## src/rtl/chess_pkg.sv

```systemverilog
`default_nettype none
// +----------------------------------------------------------------------------+
// | chess_pkg: piece encoding, board geometry and start position for the      |
// | board sprite scanner.                                                      |
// | Revision: 1.0                                                              |
// +----------------------------------------------------------------------------+
package chess_pkg;

  localparam int SQ_DIM   = 55;
  localparam int BOARD_X0 = 100;
  localparam int BOARD_Y0 = 20;

  // bit3 marks a black piece; 7, 8 and 15 are never stored
  typedef enum logic [3:0] {
    EMPTY    = 4'd0,
    W_PAWN   = 4'd1,
    W_KNIGHT = 4'd2,
    W_BISHOP = 4'd3,
    W_ROOK   = 4'd4,
    W_QUEEN  = 4'd5,
    W_KING   = 4'd6,
    B_PAWN   = 4'd9,
    B_KNIGHT = 4'd10,
    B_BISHOP = 4'd11,
    B_ROOK   = 4'd12,
    B_QUEEN  = 4'd13,
    B_KING   = 4'd14
  } piece_t;

  typedef enum logic [1:0] {
    IDLE  = 2'd0,
    LOAD  = 2'd1,
    WRITE = 2'd2,
    DONE  = 2'd3
  } mv_state_t;

  localparam piece_t c_START_POS [64] = '{
    B_ROOK, B_KNIGHT, B_BISHOP, B_QUEEN, B_KING, B_BISHOP, B_KNIGHT, B_ROOK,
    B_PAWN, B_PAWN,   B_PAWN,   B_PAWN,  B_PAWN, B_PAWN,   B_PAWN,   B_PAWN,
    EMPTY,  EMPTY,    EMPTY,    EMPTY,   EMPTY,  EMPTY,    EMPTY,    EMPTY,
    EMPTY,  EMPTY,    EMPTY,    EMPTY,   EMPTY,  EMPTY,    EMPTY,    EMPTY,
    EMPTY,  EMPTY,    EMPTY,    EMPTY,   EMPTY,  EMPTY,    EMPTY,    EMPTY,
    EMPTY,  EMPTY,    EMPTY,    EMPTY,   EMPTY,  EMPTY,    EMPTY,    EMPTY,
    W_PAWN, W_PAWN,   W_PAWN,   W_PAWN,  W_PAWN, W_PAWN,   W_PAWN,   W_PAWN,
    W_ROOK, W_KNIGHT, W_BISHOP, W_QUEEN, W_KING, W_BISHOP, W_KNIGHT, W_ROOK
  };

  // (row+col) even is a light square
  function automatic logic is_light(input logic [2:0] row, input logic [2:0] col);
    return row[0] == col[0];
  endfunction

endpackage
`default_nettype wire

```

## src/rtl/board_coord_decode.sv

```systemverilog
`default_nettype none
// +----------------------------------------------------------------------------+
// | board_coord_decode: comparator-chain decode of a pixel position into a     |
// | board square and that square's sprite origin.                              |
// | Revision: 1.0                                                              |
// +----------------------------------------------------------------------------+
module board_coord_decode
  import chess_pkg::*;
#(
  parameter int ORIGIN_X = BOARD_X0,
  parameter int ORIGIN_Y = BOARD_Y0,
  parameter int DIM      = SQ_DIM
) (
  input  logic [9:0] i_draw_x,
  input  logic [9:0] i_draw_y,
  output logic       o_inside,
  output logic [2:0] o_row,
  output logic [2:0] o_col,
  output logic [9:0] o_offset_x,
  output logic [9:0] o_offset_y
);

  logic [8:0] w_ge_x;
  logic [8:0] w_ge_y;
  logic [2:0] w_col;
  logic [2:0] w_row;
  logic [9:0] w_org_x;
  logic [9:0] w_org_y;
  logic       w_inside;

  // w_ge_*[k] is set once the pixel has reached square edge k (edge 8 is past the board)
  generate
    for (genvar k = 0; k < 9; k++) begin : g_edge
      assign w_ge_x[k] = i_draw_x >= 10'(ORIGIN_X + k * DIM);
      assign w_ge_y[k] = i_draw_y >= 10'(ORIGIN_Y + k * DIM);
    end
  endgenerate

  always_comb begin
    w_col   = 3'd0;
    w_row   = 3'd0;
    w_org_x = 10'(ORIGIN_X);
    w_org_y = 10'(ORIGIN_Y);
    for (int k = 1; k < 8; k++) begin
      if (w_ge_x[k]) begin
        w_col   = 3'(k);
        w_org_x = 10'(ORIGIN_X + k * DIM);
      end
      if (w_ge_y[k]) begin
        w_row   = 3'(k);
        w_org_y = 10'(ORIGIN_Y + k * DIM);
      end
    end
  end

  assign w_inside   = w_ge_x[0] & ~w_ge_x[8] & w_ge_y[0] & ~w_ge_y[8];
  assign o_inside   = w_inside;
  assign o_row      = w_row;
  assign o_col      = w_col;
  assign o_offset_x = w_inside ? w_org_x : 10'd0;
  assign o_offset_y = w_inside ? w_org_y : 10'd0;

endmodule
`default_nettype wire

```

## src/rtl/board_sprite_scanner.sv

```systemverilog
`default_nettype none
// +----------------------------------------------------------------------------+
// | board_sprite_scanner: holds the 8x8 board, feeds sprite origins and square |
// | attributes to the piece renderers, and applies move commands.              |
// | Revision: 1.0                                                              |
// +----------------------------------------------------------------------------+
module board_sprite_scanner #(
  parameter int BOARD_X0 = chess_pkg::BOARD_X0,
  parameter int BOARD_Y0 = chess_pkg::BOARD_Y0,
  parameter int SQ_DIM   = chess_pkg::SQ_DIM
) (
  input  logic       vga_clk,
  input  logic       Reset,
  input  logic [9:0] DrawX,
  input  logic [9:0] DrawY,
  output logic [9:0] offsetX,
  output logic [9:0] offsetY,
  output logic       on_board,
  output logic [3:0] piece_code,
  output logic       light_sq,
  output logic       cursor_hit,
  input  logic [2:0] cur_row,
  input  logic [2:0] cur_col,
  input  logic       mv_valid,
  output logic       mv_ready,
  input  logic [5:0] mv_src,
  input  logic [5:0] mv_dst,
  output logic       mv_done,
  output logic       mv_err,
  output logic [3:0] mv_captured
);

  import chess_pkg::*;

  logic       w_inside;
  logic [2:0] w_row;
  logic [2:0] w_col;

  piece_t     r_board [64];
  mv_state_t  r_state;
  logic [5:0] r_src;
  logic [5:0] r_dst;
  piece_t     r_tmp;
  piece_t     r_cap;
  logic       r_err;

  board_coord_decode #(
    .ORIGIN_X (BOARD_X0),
    .ORIGIN_Y (BOARD_Y0),
    .DIM      (SQ_DIM)
  ) u_decode (
    .i_draw_x   (DrawX),
    .i_draw_y   (DrawY),
    .o_inside   (w_inside),
    .o_row      (w_row),
    .o_col      (w_col),
    .o_offset_x (offsetX),
    .o_offset_y (offsetY)
  );

  // Registered square attributes line up with the renderers' registered RGB
  always_ff @(posedge vga_clk or posedge Reset) begin
    if (Reset) begin
      on_board   <= 1'b0;
      piece_code <= 4'd0;
      light_sq   <= 1'b0;
      cursor_hit <= 1'b0;
    end else begin
      on_board   <= w_inside;
      piece_code <= w_inside ? r_board[{w_row, w_col}] : 4'd0;
      light_sq   <= w_inside & is_light(w_row, w_col);
      cursor_hit <= w_inside & (w_row == cur_row) & (w_col == cur_col);
    end
  end

  always_ff @(posedge vga_clk or posedge Reset) begin
    if (Reset) begin
      r_state     <= IDLE;
      r_src       <= 6'd0;
      r_dst       <= 6'd0;
      r_tmp       <= EMPTY;
      r_cap       <= EMPTY;
      r_err       <= 1'b0;
      mv_ready    <= 1'b1;
      mv_done     <= 1'b0;
      mv_err      <= 1'b0;
      mv_captured <= 4'd0;
      for (int i = 0; i < 64; i++) begin
        r_board[i] <= c_START_POS[i];
      end
    end else begin
      mv_done     <= 1'b0;
      mv_err      <= 1'b0;
      mv_captured <= 4'd0;
      case (r_state)
        IDLE: begin
          if (mv_valid && mv_ready) begin
            r_src    <= mv_src;
            r_dst    <= mv_dst;
            r_tmp    <= r_board[mv_src];
            mv_ready <= 1'b0;
            r_state  <= LOAD;
          end
        end
        LOAD: begin
          r_err   <= (r_tmp == EMPTY) || (r_src == r_dst);
          r_cap   <= r_board[r_dst];
          r_state <= WRITE;
        end
        WRITE: begin
          if (!r_err) begin
            r_board[r_dst] <= r_tmp;
            r_board[r_src] <= EMPTY;
          end
          mv_done     <= 1'b1;
          mv_err      <= r_err;
          mv_captured <= r_err ? 4'd0 : r_cap;
          r_state     <= DONE;
        end
        DONE: begin
          mv_ready <= 1'b1;
          r_state  <= IDLE;
        end
        default: begin
          mv_ready <= 1'b1;
          r_state  <= IDLE;
        end
      endcase
    end
  end

endmodule
`default_nettype wire
```

## config.mk

```make
export PLATFORM = asap7
export DESIGN_NAME = board_sprite_scanner
export DESIGN_NICKNAME = d
export VERILOG_FILES = /design/src/rtl/chess_pkg.sv /design/src/rtl/board_coord_decode.sv /design/src/rtl/board_sprite_scanner.sv
export SDC_FILE = /design/constraint.sdc
export NUM_CORES = 1
export LEC_CHECK = 0
export BUFFER_PORTS_ARGS = -buffer_cell BUFx2_ASAP7_75t_R
export CAP_MARGIN = 10
export CORE_AREA = 1.5 1.5 35.8 36
export CORNER = BC
export DETAILED_ROUTE_END_ITERATION = 10
export DIE_AREA = 0 0 37.3 37.5
export PLACE_DENSITY_LB_ADDON = 0.2
export SLEW_MARGIN = 20
export SYNTH_ARGS = -nofsm -noshare
export SYNTH_HDL_FRONTEND = slang
export SYNTH_HIERARCHICAL = 1
export SYNTH_MINIMUM_KEEP_SIZE = 0
export SYNTH_SLANG_ARGS = --single-unit
```

## constraint.sdc

```tcl
# times in ps, capacitances in fF
create_clock -name vga_clk -period 816 [get_ports vga_clk]
set_input_delay 81.6 -clock vga_clk [delete_from_list [all_inputs] [get_ports vga_clk]]
set_output_delay 81.6 -clock vga_clk [all_outputs]
set_load 2 [all_outputs]
```

==> Yosys cells after proc, flatten, opt, wreduce, memory -nomap -nowiden <==
Index checks and enable logic that the tools add are counted.
{ "totals": {"in_bits": 41, "latch_bits": 0, "mem_bits_rw": 0, "wordCells": 188, "output_inout_bits": 34, "rom_bits": 0, "n_memories": 0, "ff_bits": 293} }
{ "op_classes": {"n_bitwise": 15, "mul": 0, "n_reduce_logical": 10, "muxes": 53, "n_div": 0, "order_cmp": 24, "n_eq_ne": 8, "addsub": 0, "shift": 0} }
{ "op_table": {"columns": ["cell", "count"], "rows": [
  ["$and A256 B256 Y256", 1],
  ["$bwmux W256", 1],
  ["$not A256 Y256", 1],
  ["$ge A10 B9 Y1 const B", 9],
  ["$mux W9", 10],
  ["$bmux W4 S6", 3],
  ["$ge A10 B8 Y1 const B", 5],
  ["$demux W4 S6", 2],
  ["$mux W4", 11],
  ["$mux W8", 5],
  ["$ge A7 B7 Y1 const B", 4],
  ["$not A6 Y7", 4],
  ["$mux W3", 8],
  ["$ge A10 B7 Y1 const B", 2],
  ["$lt A7 B1 Y1 const B", 2],
  ["$ge A10 B10 Y1 const B", 1],
  ["$ge A10 B5 Y1 const B", 1],
  ["$mux W2", 5],
  ["$pmux W2 S4", 1],
  ["$mux W7", 1],
  ["$and A1 B1 Y1", 6],
  ["$eq A3 B3 Y1", 2],
  ["$eq A6 B6 Y1", 1],
  ["$reduce_and A2 Y1", 3],
  ["other kinds (12)", 21]
]} }

==> Logic depth before layout (Yosys ltp) <==
Gate-level depths: netlist of the first run.
{ "logic_depth": {"word_depth": 13, "depth_mapped": 15, "ltp_nobuf": 12} }

==> By module <==
Netlist of the first run, hierarchy kept.
{ "modules_own_cells": {"columns": ["mod", "seq_area_each_um2", "n_inst", "area_each_um2", "cells_per_inst"], "rows": [
  ["board_sprite_scanner", 111.070, 1, 335.996, 2551],
  ["board_coord_decode", 0.000, 1, 13.603, 131]
]} }

==> Worst setup path after synthesis of the first run <==
No wires, ideal clock.
{ "synth_path": {"kind": "input to register", "from": "in DrawX[5]", "to": "reg piece_code[2]", "slack_ps": 432.2, "arrival_time_ps": 378.1, "setup_ps": 5.7, "stages": 15, "path_buffers": 5, "required_time_ps": 810.3, "cell_sequence": "BUFx2 -> OR3x1 -> OA211x2 -> AO32x1 -> OR2x2 -> AO21x1 -> BUFx3 -> BUFx2 -> BUFx2 -> BUFx2 -> AO21x1 -> OA21x2 -> AO21x1 -> OA21x2 -> AO32x1"} }
{ "synth_via": {"elab_chain_len": 13, "elab_cells_between_ends": 25, "cone_classes": "9 x order compare; 11 x mux; 5 x bitwise"} }
{ "synth_lines": {"columns": ["element", "line", "text"], "rows": [
  ["start, declared", "board_sprite_scanner.sv:14", "input logic [9:0] DrawX,"],
  ["$ge A10 B8 Y1", "board_coord_decode.sv:34", "assign w_ge_x[k] = i_draw_x >= 10'(ORIGIN_X + k * DIM);"],
  ["$mux W1", "board_coord_decode.sv:45", "if (w_ge_x[k]) begin"],
  ["$mux W2 (2 in series)", "board_coord_decode.sv:45", null],
  ["$mux W3 (3 in series)", "board_coord_decode.sv:45", null],
  ["$mux W3 (*)", "board_coord_decode.sv:45", null],
  ["named net w_col[0]", "board_sprite_scanner.sv:37", "logic [2:0] w_col;"],
  ["$not A6 Y7 (not written as such) (*)", "board_sprite_scanner.sv:70", "piece_code <= w_inside ? r_board[{w_row, w_col}] : 4'd0;"],
  ["$bmux W4 S6 (*)", "board_sprite_scanner.sv:70", null],
  ["$mux W4 (not written as such) (*) (2 in series)", "board_sprite_scanner.sv:70", null],
  ["$mux W4 (*)", "board_sprite_scanner.sv:70", null],
  ["end signal, assigned", "board_sprite_scanner.sv:70", null],
  ["end, declared", "board_sprite_scanner.sv:19", "output logic [3:0] piece_code,"]
]} }
Mark *: on every way through the listed nets, which the timed path passes. The rest lies on a longest branch. The select of a mux whose other input is x is not followed.
A chain may end at the register's enable or synchronous reset.

==> Final worst setup path of the first run <==
{ "layout_path": {"from": "in DrawX[9]", "to": "reg piece_code[1]"} }
Same word-level chain as after synthesis.

==> out/metrics.sh, run 1 <==
FINCLKSKEW_PS=9.30
WORST_HOLD_PATH_TYPE='in2reg'
FINALSETUPTNS_PS=0
ROUTE.ANTENNA.REMAINING_NETS=0
DATA_REQUIRED_TIME_AT_THE_WORST_ENDPOINT_PS=878
SYNTH.YOSYS.WARNINGS=33
CP-END-KIND='flip-flop'
DETAILEDPLACEMENTHPWL_UM=8660
WORST_EP_ARRIVAL_TIME_PS=543
POST_SYNTH_XOR_AREA_FRACTION_PCT=0.505
TIMING.CRITICAL_PATH.SLOWEST_CELL_DELAY_PS=90
DETAIL_ROUTE.DRC_VIOLATIONS=0
ROUTED_LENGTH_PER_INSTANCE_UM=4.17
FP-ROW-COUNT=127
IO-PIN-COUNT=75
WORST_SETUP_PATH_START_KIND='input pin'
CLK_LATENCY_PS=73
FINAL_NETS=2904
WORST_IR_DROP_VDD_mV=2.63
DIE-WIDTH_UM=37.3
GLOBALPLACE.CONGESTION=0.611
DETAIL_ROUTE.FIRST_PASS.ITERATIONS=4
POWERDENSITY_nW_PER_UM2=8150
SYNTH_AREA_UM2=350
CLOCK_SINKS=293
P_TOTAL_uW=3010
CTS_INSERTED_BUFFERS=19
ROUTED_WIRE_LENGTH_UM=13300
NUM_VIAS=29400
CTS_MAX_PATH_BUFFERS=3
MOST_CROWDED_LAYER_GR='M2'
DESIGN.CORE.AREA_UM2=1170
LAYOUT_WORST_PATH_CYCLE_SHARE_PCT=59.0
HOLDPATHSTAGES=3
SIMPLE_GATE_PORTION_OF_THE_SYNTHESIZED_AREA_PCT=27.2
WORST-PATH-MAX-FANOUT=61
SEQ_AREA_FRAC_SYNTH_PCT=31.8
GRT.M2_USAGE_PCT=26.8
MAX_FREQ_GHz=2.08
CELL_LEAKAGE_POWER_uW=0.191
HP-START='mv_valid'
OUTCOME='finished, final reports clean'
GLOBAL_ROUTE.USAGE.TOTAL_PCT=11.0
WORST_HOLD_SLACK_PS=32.2
TIMING_WORST_SLEW_PIN_VALUE_PS=247
END_OF_THE_WORST_REGISTER_TO_REGISTER_PATH='r_cap[1]$_DFFE_PP0P_'
TRITONCTS='done'
COMPOUND_CELL_AREA_SHARE_OF_THE_YOSYS_NETLIST_PCT=32.2
SYNTHCELLS=2682
POSTSYNTH.TOPFLOPCELL='DFFASRHQNx1'
TIMING.RR.START='r_dst[0]$_DFFE_PP0P_'
DRT-INITIAL-DRC-COUNT=723
RELSLEWSLACK_PCT=22.8
SLOWEST_CELL_ON_CRIT_PATH='INVx2'
RSZ0062_AT_GRT='false'
POST_SYNTH_FA_HA_MAJ_AREA_FRACTION_PCT=0
GLOBAL_ROUTE.OVERFLOW_TOTAL=0
CLKSLEWWORSTSETUPHOLDPATHS_PS=14
CP_CELL_SEQUENCE='BUFx2 > OR2x2 > AOI21x1 > AO32x1 > OR2x2 > AO21x2 > INVx2 > OA211x2 > OR3x1 > OA211x2 > OR3x1 > AO32x1'
GRT_FIRST_PASS_WIRELENGTH_UM=17900
FIRST_GLOBAL_VIAS=23300
CLK_ROOT_BUF='BUFx8'
SYNTH.LIB_CELLS_USED.DISTINCT=46
SYNTHESIS.AREA_PER_INSTANCE_UM2=0.130
FINAL_CELL_COUNT_NO_FILL=3192
DIE_H_UM=37.5
FINAL-MAX-SLEW-VIOLATION-COUNT=0
FLOORPLAN.DIE_AREA_UM2=1400
FF2FF_SETUP_SLACK_PS=341
SYNTH_ASYNC_SR_FLOP_SHARE_PCT=100
LAYOUT-DRIVE-GT1-SHARE_PCT=29.8
AREA_GROWTH_PCT=5.72
PATH_CLASS='in2reg'
GRT_START_MAX_NET_PINS=114
FINAL_HOLD_VIOL_COUNT=0
PORTBUFFERS=72
SYNTH_COMB_AREA_LEADER='compound AO/OA/AOI/OAI gates'
SETUP_FAILING_EPS_FINAL=0
POST_CTS_RESIZED=0
HOLDBUFCOUNTCTS=0
CTS_POST_SETUP_BUFFERS_INSERTED=0
DRV.MAX_CAP_VIOLATION_COUNT=0
HOLD_CRITICAL_PATH_ENDPOINT='mv_ready$_DFFE_PP1P_'
H-TREE-DEPTH=1
NUMBER_OF_ANTENNA_REPAIR_DIODES=0
VIAS_PER_CELL=9.21
STARTING_UTILIZATION_OF_THE_CORE_AREA_PCT=29.8
R2R_CELLS=8
POSTSYNTHREGISTERBITS=293
GRT_USE_M3_PCT=21.3
FINAL_PERIOD_MINUS_WORST_SETUP_SLACK_PS=481
NUMBER_OF_PLACED_CELLS_COUNTING_WELL_TAPS=3155
GROUTE.LAYER.M4.USAGE_PCT=3.82
kinds of logic (layout without fill, tap and decap cells):
family	after synthesis	in the layout
and+or+nand+nor	1067	1067
xor gates and xnor gates	11	11
other	2	295
AOI/OAI and AO/OA	840	840
DFF	293	293
buffers and inverters	469	368
synth_stat cells, types with 8 or more instances:
cell,n,area share [%]
AO21x1,110,2.8
AND2x2,280,7.0
AOI211x1,245,12
AOI21x1,8,0.27
OR3x1,190,4.8
OA22x2,27,1.1
BUFx3,29,0.73
BUFx6f,14,0.58
AO221x1,12,0.50
AO32x1,11,0.37
OR4x1,30,0.88
OA21x2,57,1.7
OAI22x1,36,1.5
DFFASRHQNx1,293,32
INVx1,229,2.9
AND3x1,110,2.8
AOI22x1,11,0.46
XNOR2x2,9,0.41
NOR2x1,108,2.7
OA211x2,283,9.4
OR2x2,28,0.70
OA222x2,12,0.60
OAI21x1,13,0.43
BUFx2,187,3.9
AND4x1,26,0.76
NAND2x1,277,6.9
per-stage QoR:
step           worst slack [ps]  util [%]  cell area [um^2]
2_1_floorplan               320         -               362
3_3_place_gp                293      30.7               361
3_5_place_dp                289      30.7               361
4_1_cts                     359      31.4               368
5_1_grt                     335      31.5               370
6_report                    335      31.5               370
power breakdown:
group	switching [uW]	internal, uW	total, uW
Sequential	325	708	1030
Combinational	906	617	1520
Clock	219	235	454
placed cells by master, fill, tap and decap left out, types with 28 or more instances in the layout:
master and count:
OAI22x1 36, OA211x2 283, OA21x2 57, AO21x1 109
INVx1 228, AOI211x1 245, AND3x1 110, OR3x1 189
NAND2x1 277, OR2x2 28, DFFASRHQNx1 293, BUFx2 72
AND2x2 280, NOR2x1 108, TIEHIx1 293, OR4x1 30
sequential cells by signal, indices dropped and copies added, names as in the netlist:
signal	count
cursor_hit	1
light_sq	1
mv_captured	4
mv_done	1
mv_err	1
mv_ready	1
on_board	1
piece_code	4
r_board	256
r_cap	4
r_dst	6
r_err	1
r_src	6
r_state	2
r_tmp	4
routing by layer:
layer / wire length (um) / vias up
M1: - / 9642
M2: 5210 / 17300
M3: 6180 / 2277
M4: 1630 / 157
M5: 280 / 0
M6: 0 / 0
M7: 0 / -
final cells by class:
type	count	area, um^2
tie	295	12.9
timing repair buffer	102	9.07
inverter	234	10.4
clock buffer	24	6.60
tap	318	9.27
clock inverter	8	0.933
sequential	293	111
multi-input combinational	1918	209
fill	5695	804
worst max path at each step:
stage                                   end  cells past startpoint            startpoint
global placement    piece_code[2]$_DFF_PP0_                     13              DrawX[9]
CTS                    r_cap[1]$_DFFE_PP0P_                      8  r_dst[0]$_DFFE_PP0P_
global route        piece_code[1]$_DFF_PP0_                     12              DrawX[9]
floorplan              mv_ready$_DFFE_PP1P_                      1                 Reset
detailed placement  piece_code[2]$_DFF_PP0_                     13              DrawX[9]
finish              piece_code[1]$_DFF_PP0_                     12              DrawX[9]
worst max-delay path: cells and delay by family:
kind	cells	cell delay [ps]
AOI/OAI and AO/OA	6	203
buffers and inverters	2	113
and+or+nand+nor	4	87
Power figures use the tool's default switching activity.
==> inputs of run 2 (changes only) <==
- clock period: 816 -> 395 ps (I/O delays scaled with it)
==> run 2 against run 1 <==
Against the previous run:
- cell count increased by 2.1%
- sequential cell count stayed put
- largest cell class unchanged
- sequential share of layout area is 0.46 points lower
- worst setup slack got worse by 280 ps
- register-to-register slack got worse by 290 ps
- utilization up 0.49 points
- largest power group unchanged
- critical path type is now reg2reg
==> out/metrics.sh, run 2 (synthesis results as in run 1) <==
IO-PIN-COUNT=75  # unchanged
FIRST_GLOBAL_VIAS=23800  # +2.2%
GRT_FIRST_PASS_WIRELENGTH_UM=18300  # +1.8%
LAYOUT_WORST_PATH_CYCLE_SHARE_PCT=86.5
SETUP_FAILING_EPS_FINAL=0  # unchanged
ROUTED_LENGTH_PER_INSTANCE_UM=4.14  # -0.62%
DETAIL_ROUTE.FIRST_PASS.ITERATIONS=5  # +1
HOLDBUFCOUNTCTS=18  # +18
RSZ0062_AT_GRT='false'
GLOBAL_ROUTE.OVERFLOW_TOTAL=0  # unchanged
FINAL_HOLD_VIOL_COUNT=0  # unchanged
TIMING_WORST_SLEW_PIN_VALUE_PS=241  # -5.76 ps
CLOCK_SINKS=293  # unchanged
MAX_FREQ_GHz=2.93
LAYOUT-DRIVE-GT1-SHARE_PCT=31.4  # +1.6 points
FILLER_CELLS=5784  # +1.6%
PLACEMENT.SETUP.WORST_SLACK_PS=22.6  # -266 ps
AREA_GROWTH_PCT=7.36
OUTCOME='finished, final reports clean'
VIAS_PER_CELL=9.17  # -0.43%
SETUP_WS_PS=53.3  # -281 ps
MOST-COMMON-LAYOUT-CELLS='DFFASRHQNx1 (293), TIEHIx1 (293), OA211x2 (283)'
FINAL_PERIOD_MINUS_WORST_SETUP_SLACK_PS=342
GLOBALPLACE.CONGESTION=0.641  # +4.8%
CP-END-KIND='flip-flop'
BIGGESTREGSBYFLOPS='r_board (256), r_dst (6), r_src (6)'
WORST_SETUP_PATH_START_KIND='flip-flop'
CTS_POST_SETUP_BUFFERS_INSERTED=0  # unchanged
TRITONCTS='done'
FINAL-MAX-SLEW-VIOLATION-COUNT=0  # unchanged
DATA_REQUIRED_TIME_AT_THE_WORST_ENDPOINT_PS=464  # -414 ps
FLOORPLAN.DIE_AREA_UM2=1400  # unchanged
MULTIINPUTGATEAREA_UM2=209  # about the same
DIE_H_UM=37.5  # unchanged
CLK_LATENCY_PS=76  # +3 ps
DIE-WIDTH_UM=37.3  # unchanged
DETAILEDPLACEMENTHPWL_UM=9280  # +7.2%
H-TREE-DEPTH=1  # unchanged
AREA.SEQUENTIAL_UM2=111  # unchanged
WORST-PATH-MAX-FANOUT=34  # -44%
DRV.MAX_CAP_VIOLATION_COUNT=0  # unchanged
TOP_REGISTER='r_board'
ROUTED_WIRE_LENGTH_UM=13500  # +1.5%
CLKSLEWWORSTSETUPHOLDPATHS_PS=17  # +3 ps
FINAL_NETS=2970  # +2.3%
WORST_HOLD_PATH_TYPE='in2async'
DESIGN.CORE.AREA_UM2=1170  # unchanged
POWERDENSITY_nW_PER_UM2=16800  # +110%
ROUTE.ANTENNA.REMAINING_NETS=0  # unchanged
PORTBUFFERS=72  # unchanged
POST_CTS_RESIZED=0  # unchanged
STARTING_UTILIZATION_OF_THE_CORE_AREA_PCT=29.8  # unchanged
WORST_HOLD_SLACK_PS=0.827  # -31.4 ps
CTS_MAX_PATH_BUFFERS=3  # unchanged
LARGEST_REGISTER_FF_COUNT=256  # unchanged
FP-ROW-COUNT=127  # unchanged
FINALSETUPTNS_PS=0  # unchanged
FIN_UTIL_PCT=32.0  # +0.49 points
CLK_ROOT_BUF='BUFx8'
CTS_INSERTED_BUFFERS=19  # unchanged
GRT_START_MAX_NET_PINS=84  # -26%
GLOBAL_ROUTE.USAGE.TOTAL_PCT=11.1  # +0.19 points
NUM_VIAS=29900  # +1.7%
CELL_LEAKAGE_POWER_uW=0.196  # +2.6%
DETAIL_ROUTE.DRC_VIOLATIONS=0  # unchanged
RELSLEWSLACK_PCT=24.6  # +1.8 points
NUMBER_OF_ANTENNA_REPAIR_DIODES=0  # unchanged
PATH_CLASS='reg2reg'
DRT-INITIAL-DRC-COUNT=730  # +0.97%
WORST_EP_ARRIVAL_TIME_PS=411  # -132 ps
FINCLKSKEW_PS=10.2  # +0.888 ps
P_TOTAL_uW=6290  # +110%
WORST_IR_DROP_VDD_mV=6.37  # +140%
run 2: cell count changes in the layout (fill, tap and decap cells not counted), sizes merged:
cell     before  now
BUF         126  194
INV         241  242
CKINVDC       1    0
run 2: worst paths after layout:
kind	from	endpoint	slack [ps]	cells after the start
setup / recovery	r_dst[2]$_DFFE_PP0P_	r_cap[2]$_DFFE_PP0P_	53	8
min in group vga_clk	cur_col[2]	cursor_hit$_DFF_PP0_	5	4
hold reg to reg	r_board[64]$_DFFE_PP0P_	r_board[64]$_DFFE_PP0P_	44	1
setup reg to reg	r_dst[2]$_DFFE_PP0P_	r_cap[2]$_DFFE_PP0P_	53	8
hold / removal	Reset	r_board[106]$_DFFE_PP0P_	0.8	4
max in group asynchronous	Reset	r_board[159]$_DFFE_PP0P_	257	5
run 2: routing by layer:
layer | up-vias | wire (um) | GRT usage, %
M4 | 155 | 1620 | 3.63
M6 | 0 | 0 | 0
M5 | 2 | 250 | 1.37
M7 | - | 0 | 0
M1 | 9776 | - | -
M3 | 2277 | 6340 | 22.0
M2 | 17700 | 5300 | 27.2
run 2: layout make-up:
class,instances,area share [%]
clock buffer,26,1.83
tie,295,3.44
multi-input combinational,1918,55.8
tap,318,2.47
sequential,293,29.6
clock inverter,8,0.198
timing repair buffer,168,3.93
inverter,234,2.77
run 2: per-stage QoR:
stage | cells | cell area, um^2
6_report | 3260 | 375
5_1_grt | 3260 | 375
4_1_cts | 3260 | 375
3_5_place_dp | 3208 | 366
3_3_place_gp | 3208 | 366
2_1_floorplan | 2975 | 362
run 2: critical path, stage by stage (launching register included):
cell and delay (ps):
DFFASRHQNx1 54, BUFx6f 24, NAND2x2 41, NOR2x1 51, AND2x2 31, OR5x1 40, AO22x1 23, OR4x1 26
OA21x2 17
run 2: report_power, final:
part           switching [uW]  total, uW  internal (uW)
clock                     453        954            500
combinational            1900       3210           1300
sequential                665       2130           1460
==> inputs of run 3 (changes only) <==
- CELL_PAD_IN_SITES_DETAIL_PLACEMENT: not set -> 1
- CELL_PAD_IN_SITES_GLOBAL_PLACEMENT: not set -> 2
- clock period: 395 -> 410 ps (I/O delays scaled with it)
==> run 3 against run 2 <==
Against the previous run:
- cell count barely moved
- via count rose by 2.3%
- count of clock-buffer cells in the layout fell by 1
- global-route usage rose by 1.1 points
- first-iteration DRC count rose by 18%
- worst setup slack got worse by 22 ps
- fmax fell by 9.8%
- non-clock buffer count fell by 3
==> out/metrics.sh, run 3 (synthesis results as in run 1) <==
OUTCOME='finished, final reports clean'
TIMING_WORST_SLEW_PIN_VALUE_PS=250  # +9.10 ps
FINAL_HOLD_VIOL_COUNT=0  # unchanged
LAYOUT-DRIVE-GT1-SHARE_PCT=31.4  # about the same
RSZ0062_AT_GRT='false'
DIE_H_UM=37.5  # unchanged
NUM_VIAS=30600  # +2.3%
IO-PIN-COUNT=75  # unchanged
CP_CELL_SEQUENCE='BUFx3 > NAND2x2 > OR2x2 > OAI22x1 > OR4x1 > NAND2x1 > AND5x1 > AOI22x1'
AREA_GROWTH_PCT=7.64
WORST_HOLD_PATH_TYPE='in2reg'
TRITONCTS='done'
POWERDENSITY_nW_PER_UM2=16400  # -2.1%
CLOCK_SINKS=293  # unchanged
WORST_EP_ARRIVAL_TIME_PS=446  # +35 ps
LAYOUT_WORST_PATH_CYCLE_SHARE_PCT=92.4  # +5.9 points
HOLDPATHSTAGES=4
GLOBAL_ROUTE.USAGE.TOTAL_PCT=12.3  # +1.1 points
NUMBER_OF_ANTENNA_REPAIR_DIODES=0  # unchanged
HP-START='mv_dst[2]'
NUMBER_OF_PLACED_CELLS_COUNTING_WELL_TAPS=3206  # -0.062%
FINCLKSKEW_PS=10.8  # +0.614 ps
STARTING_UTILIZATION_OF_THE_CORE_AREA_PCT=29.8  # unchanged
MAX_FREQ_GHz=2.64  # -9.8%
SETUP_FAILING_EPS_FINAL=0  # unchanged
HOLDBUFCOUNTCTS=17  # -1
SLOWEST_CELL_ON_CRIT_PATH='DFFASRHQNx1'
WORST_IR_DROP_VDD_mV=5.87  # -7.8%
DIE-WIDTH_UM=37.3  # unchanged
FINAL_NETS=2968  # -0.067%
CTS_MAX_PATH_BUFFERS=3  # unchanged
KIND_OF_CELL_WITH_THE_HIGHEST_COMBINED_DELAY_ON_THE_CRITICAL_PATH='simple AND/OR/NAND/NOR gates'
NET-SWITCHING-POWER_uW=3010  # -0.37%
FILLER_CELLS=6517  # +13%
TIMING.RR.START='r_dst[1]$_DFFE_PP0P_'
DRV.MAX_CAP_VIOLATION_COUNT=0  # unchanged
CLKPWRFRAC_PCT=15.6  # +0.4 points
FINALSETUPTNS_PS=0  # unchanged
GLOBAL_ROUTE.OVERFLOW_TOTAL=0  # unchanged
CTS_POST_SETUP_BUFFERS_INSERTED=0  # unchanged
GLOBALPLACE.CONGESTION=0.620  # -3.3%
DATA_REQUIRED_TIME_AT_THE_WORST_ENDPOINT_PS=477  # +13 ps
INTERNAL_POWER_uW=3160  # -3.1%
ROUTED_LENGTH_ON_M4_UM=1400  # -14%
DETAIL_ROUTE.FIRST_PASS.ITERATIONS=4  # -1
BIGGESTREGSBYFLOPS='r_board (256), r_dst (6), r_src (6)'
GRT_START_MAX_NET_PINS=68  # -19%
FINAL_CELL_COUNT_NO_FILL=3259  # -0.031%
DRT-INITIAL-DRC-COUNT=862  # +18%
PWR-SHARE-COMB_PCT=50.9  # about the same
M3_WIRELENGTH_UM=7230  # +14%
ROUTE.ANTENNA.REMAINING_NETS=0  # unchanged
CP-END-KIND='flip-flop'
FINAL_PERIOD_MINUS_WORST_SETUP_SLACK_PS=379  # +37.0 ps
WORST_HOLD_SLACK_PS=5.70  # +4.87 ps
PATH_DEPTH=8  # unchanged
H-TREE-DEPTH=1  # unchanged
PATH_CLASS='reg2reg'
CLK_ROOT_BUF='BUFx8'
FP-ROW-COUNT=127  # unchanged
ROUTED_WIRE_LENGTH_UM=14900  # +10%
FLOORPLAN.DIE_AREA_UM2=1400  # unchanged
WORST-PATH-MAX-FANOUT=18  # -47%
CTS_INSERTED_BUFFERS=20  # +1
CLKSLEWWORSTSETUPHOLDPATHS_PS=14  # -3 ps
WORSTPATHBUFFERINVERTERCOUNT=1  # unchanged
GRT_FIRST_PASS_WIRELENGTH_UM=19900  # +9.1%
STARTPOINT='r_dst[1]$_DFFE_PP0P_'
PORTBUFFERS=72  # unchanged
WIRE_LENGTH_THE_DETAILED_ROUTER_PLACED_ON_M2_UM=5960  # +12%
MOST-COMMON-LAYOUT-CELLS='DFFASRHQNx1 (293), TIEHIx1 (293), OA211x2 (283)'
POST_CTS_RESIZED=0  # unchanged
RELSLEWSLACK_PCT=21.8  # -2.8 points
DETAILEDPLACEMENTHPWL_UM=10300  # +11%
P_TOTAL_uW=6180  # -1.8%
TOP_REGISTER='r_board'
LARGEST_REGISTER_FF_COUNT=256  # unchanged
VIAS_PER_CELL=9.38  # +2.3%
DETAIL_ROUTE.DRC_VIOLATIONS=0  # unchanged
TIMING.CRITICAL_PATH.SLOWEST_CELL_DELAY_PS=84  # +30 ps
SW_FRAC_OF_TOTAL_PCT=48.8  # +0.70 points
ROUTED_LENGTH_PER_INSTANCE_UM=4.57  # +10%
CELL_LEAKAGE_POWER_uW=0.196  # about the same
DESIGN.CORE.AREA_UM2=1170  # unchanged
FIRST_GLOBAL_VIAS=25600  # +7.3%
FINAL-MAX-SLEW-VIOLATION-COUNT=0  # unchanged
R2R_CELLS=8  # unchanged
CLK_LATENCY_PS=78  # +2 ps
WORST_SETUP_PATH_START_KIND='flip-flop'
SEQ_POWER_SHARE_PCT=33.4  # -0.4 points
==> run 3: area by class of cell <==
type                       count  area (um^2)  area share (%)
multi-input combinational   1918          209            55.6
timing repair buffer         165         14.2            3.78
clock inverter                11         2.22           0.589
inverter                     234         10.4            2.76
tie                          295         12.9            3.43
clock buffer                  25         6.87            1.82
tap                          318         9.27            2.46
sequential                   293          111            29.5
==> run 3: worst min-delay path: cells and delay by family <==
kind	cells	cell delay [ps]
AO/OA/AOI/OAI	1	13
buffers and inverters	2	23
AND/OR/NAND/NOR	1	18
==> run 3: power groups by stage <==
stage	Sequential [uW]	Combinational [uW]	Clock (uW)
floorplan	1850	2500	0
global placement	2070	3080	0
detailed placement	2070	3090	0
CTS	2050	3100	975
global route	2080	3230	1010
finish	2060	3150	966
==> run 3: metrics by stage <==
step / utilization (%) / setup WS (ps) / instance area, um^2
global placement: 31.2 / 26.2 / 366
CTS: 32.1 / 50.8 / 376
floorplan: - / 66.8 / 362
global route: 32.1 / 31.2 / 376
detailed placement: 31.2 / 23.1 / 366
finish: 32.1 / 31.3 / 376
==> run 3: final timing paths <==
| path | to | slack [ps] |
|---|---|---|
| worst max-delay path | r_cap[1]$_DFFE_PP0P_ | 31 |
| worst min-delay path | r_dst[2]$_DFFE_PP0P_ | 6 |
| worst max register to register | r_cap[1]$_DFFE_PP0P_ | 31 |
| worst min register to register | r_cap[1]$_DFFE_PP0P_ | 41 |
| max in group asynchronous | r_board[146]$_DFFE_PP0P_ | 254 |
| min in group asynchronous | r_board[97]$_DFFE_PP0P_ | 14 |
==> run 3: metal layers <==
metal  part of all wire (%)  track usage (%)  vias to the layer above
M7                        0                0                        -
M6                        0                0                        0
M5                      2.1             1.59                        0
M4                      9.4             3.06                      190
M3                       49             25.3                     2185
M2                       40             29.6                    18400
M1                        -                -                     9773
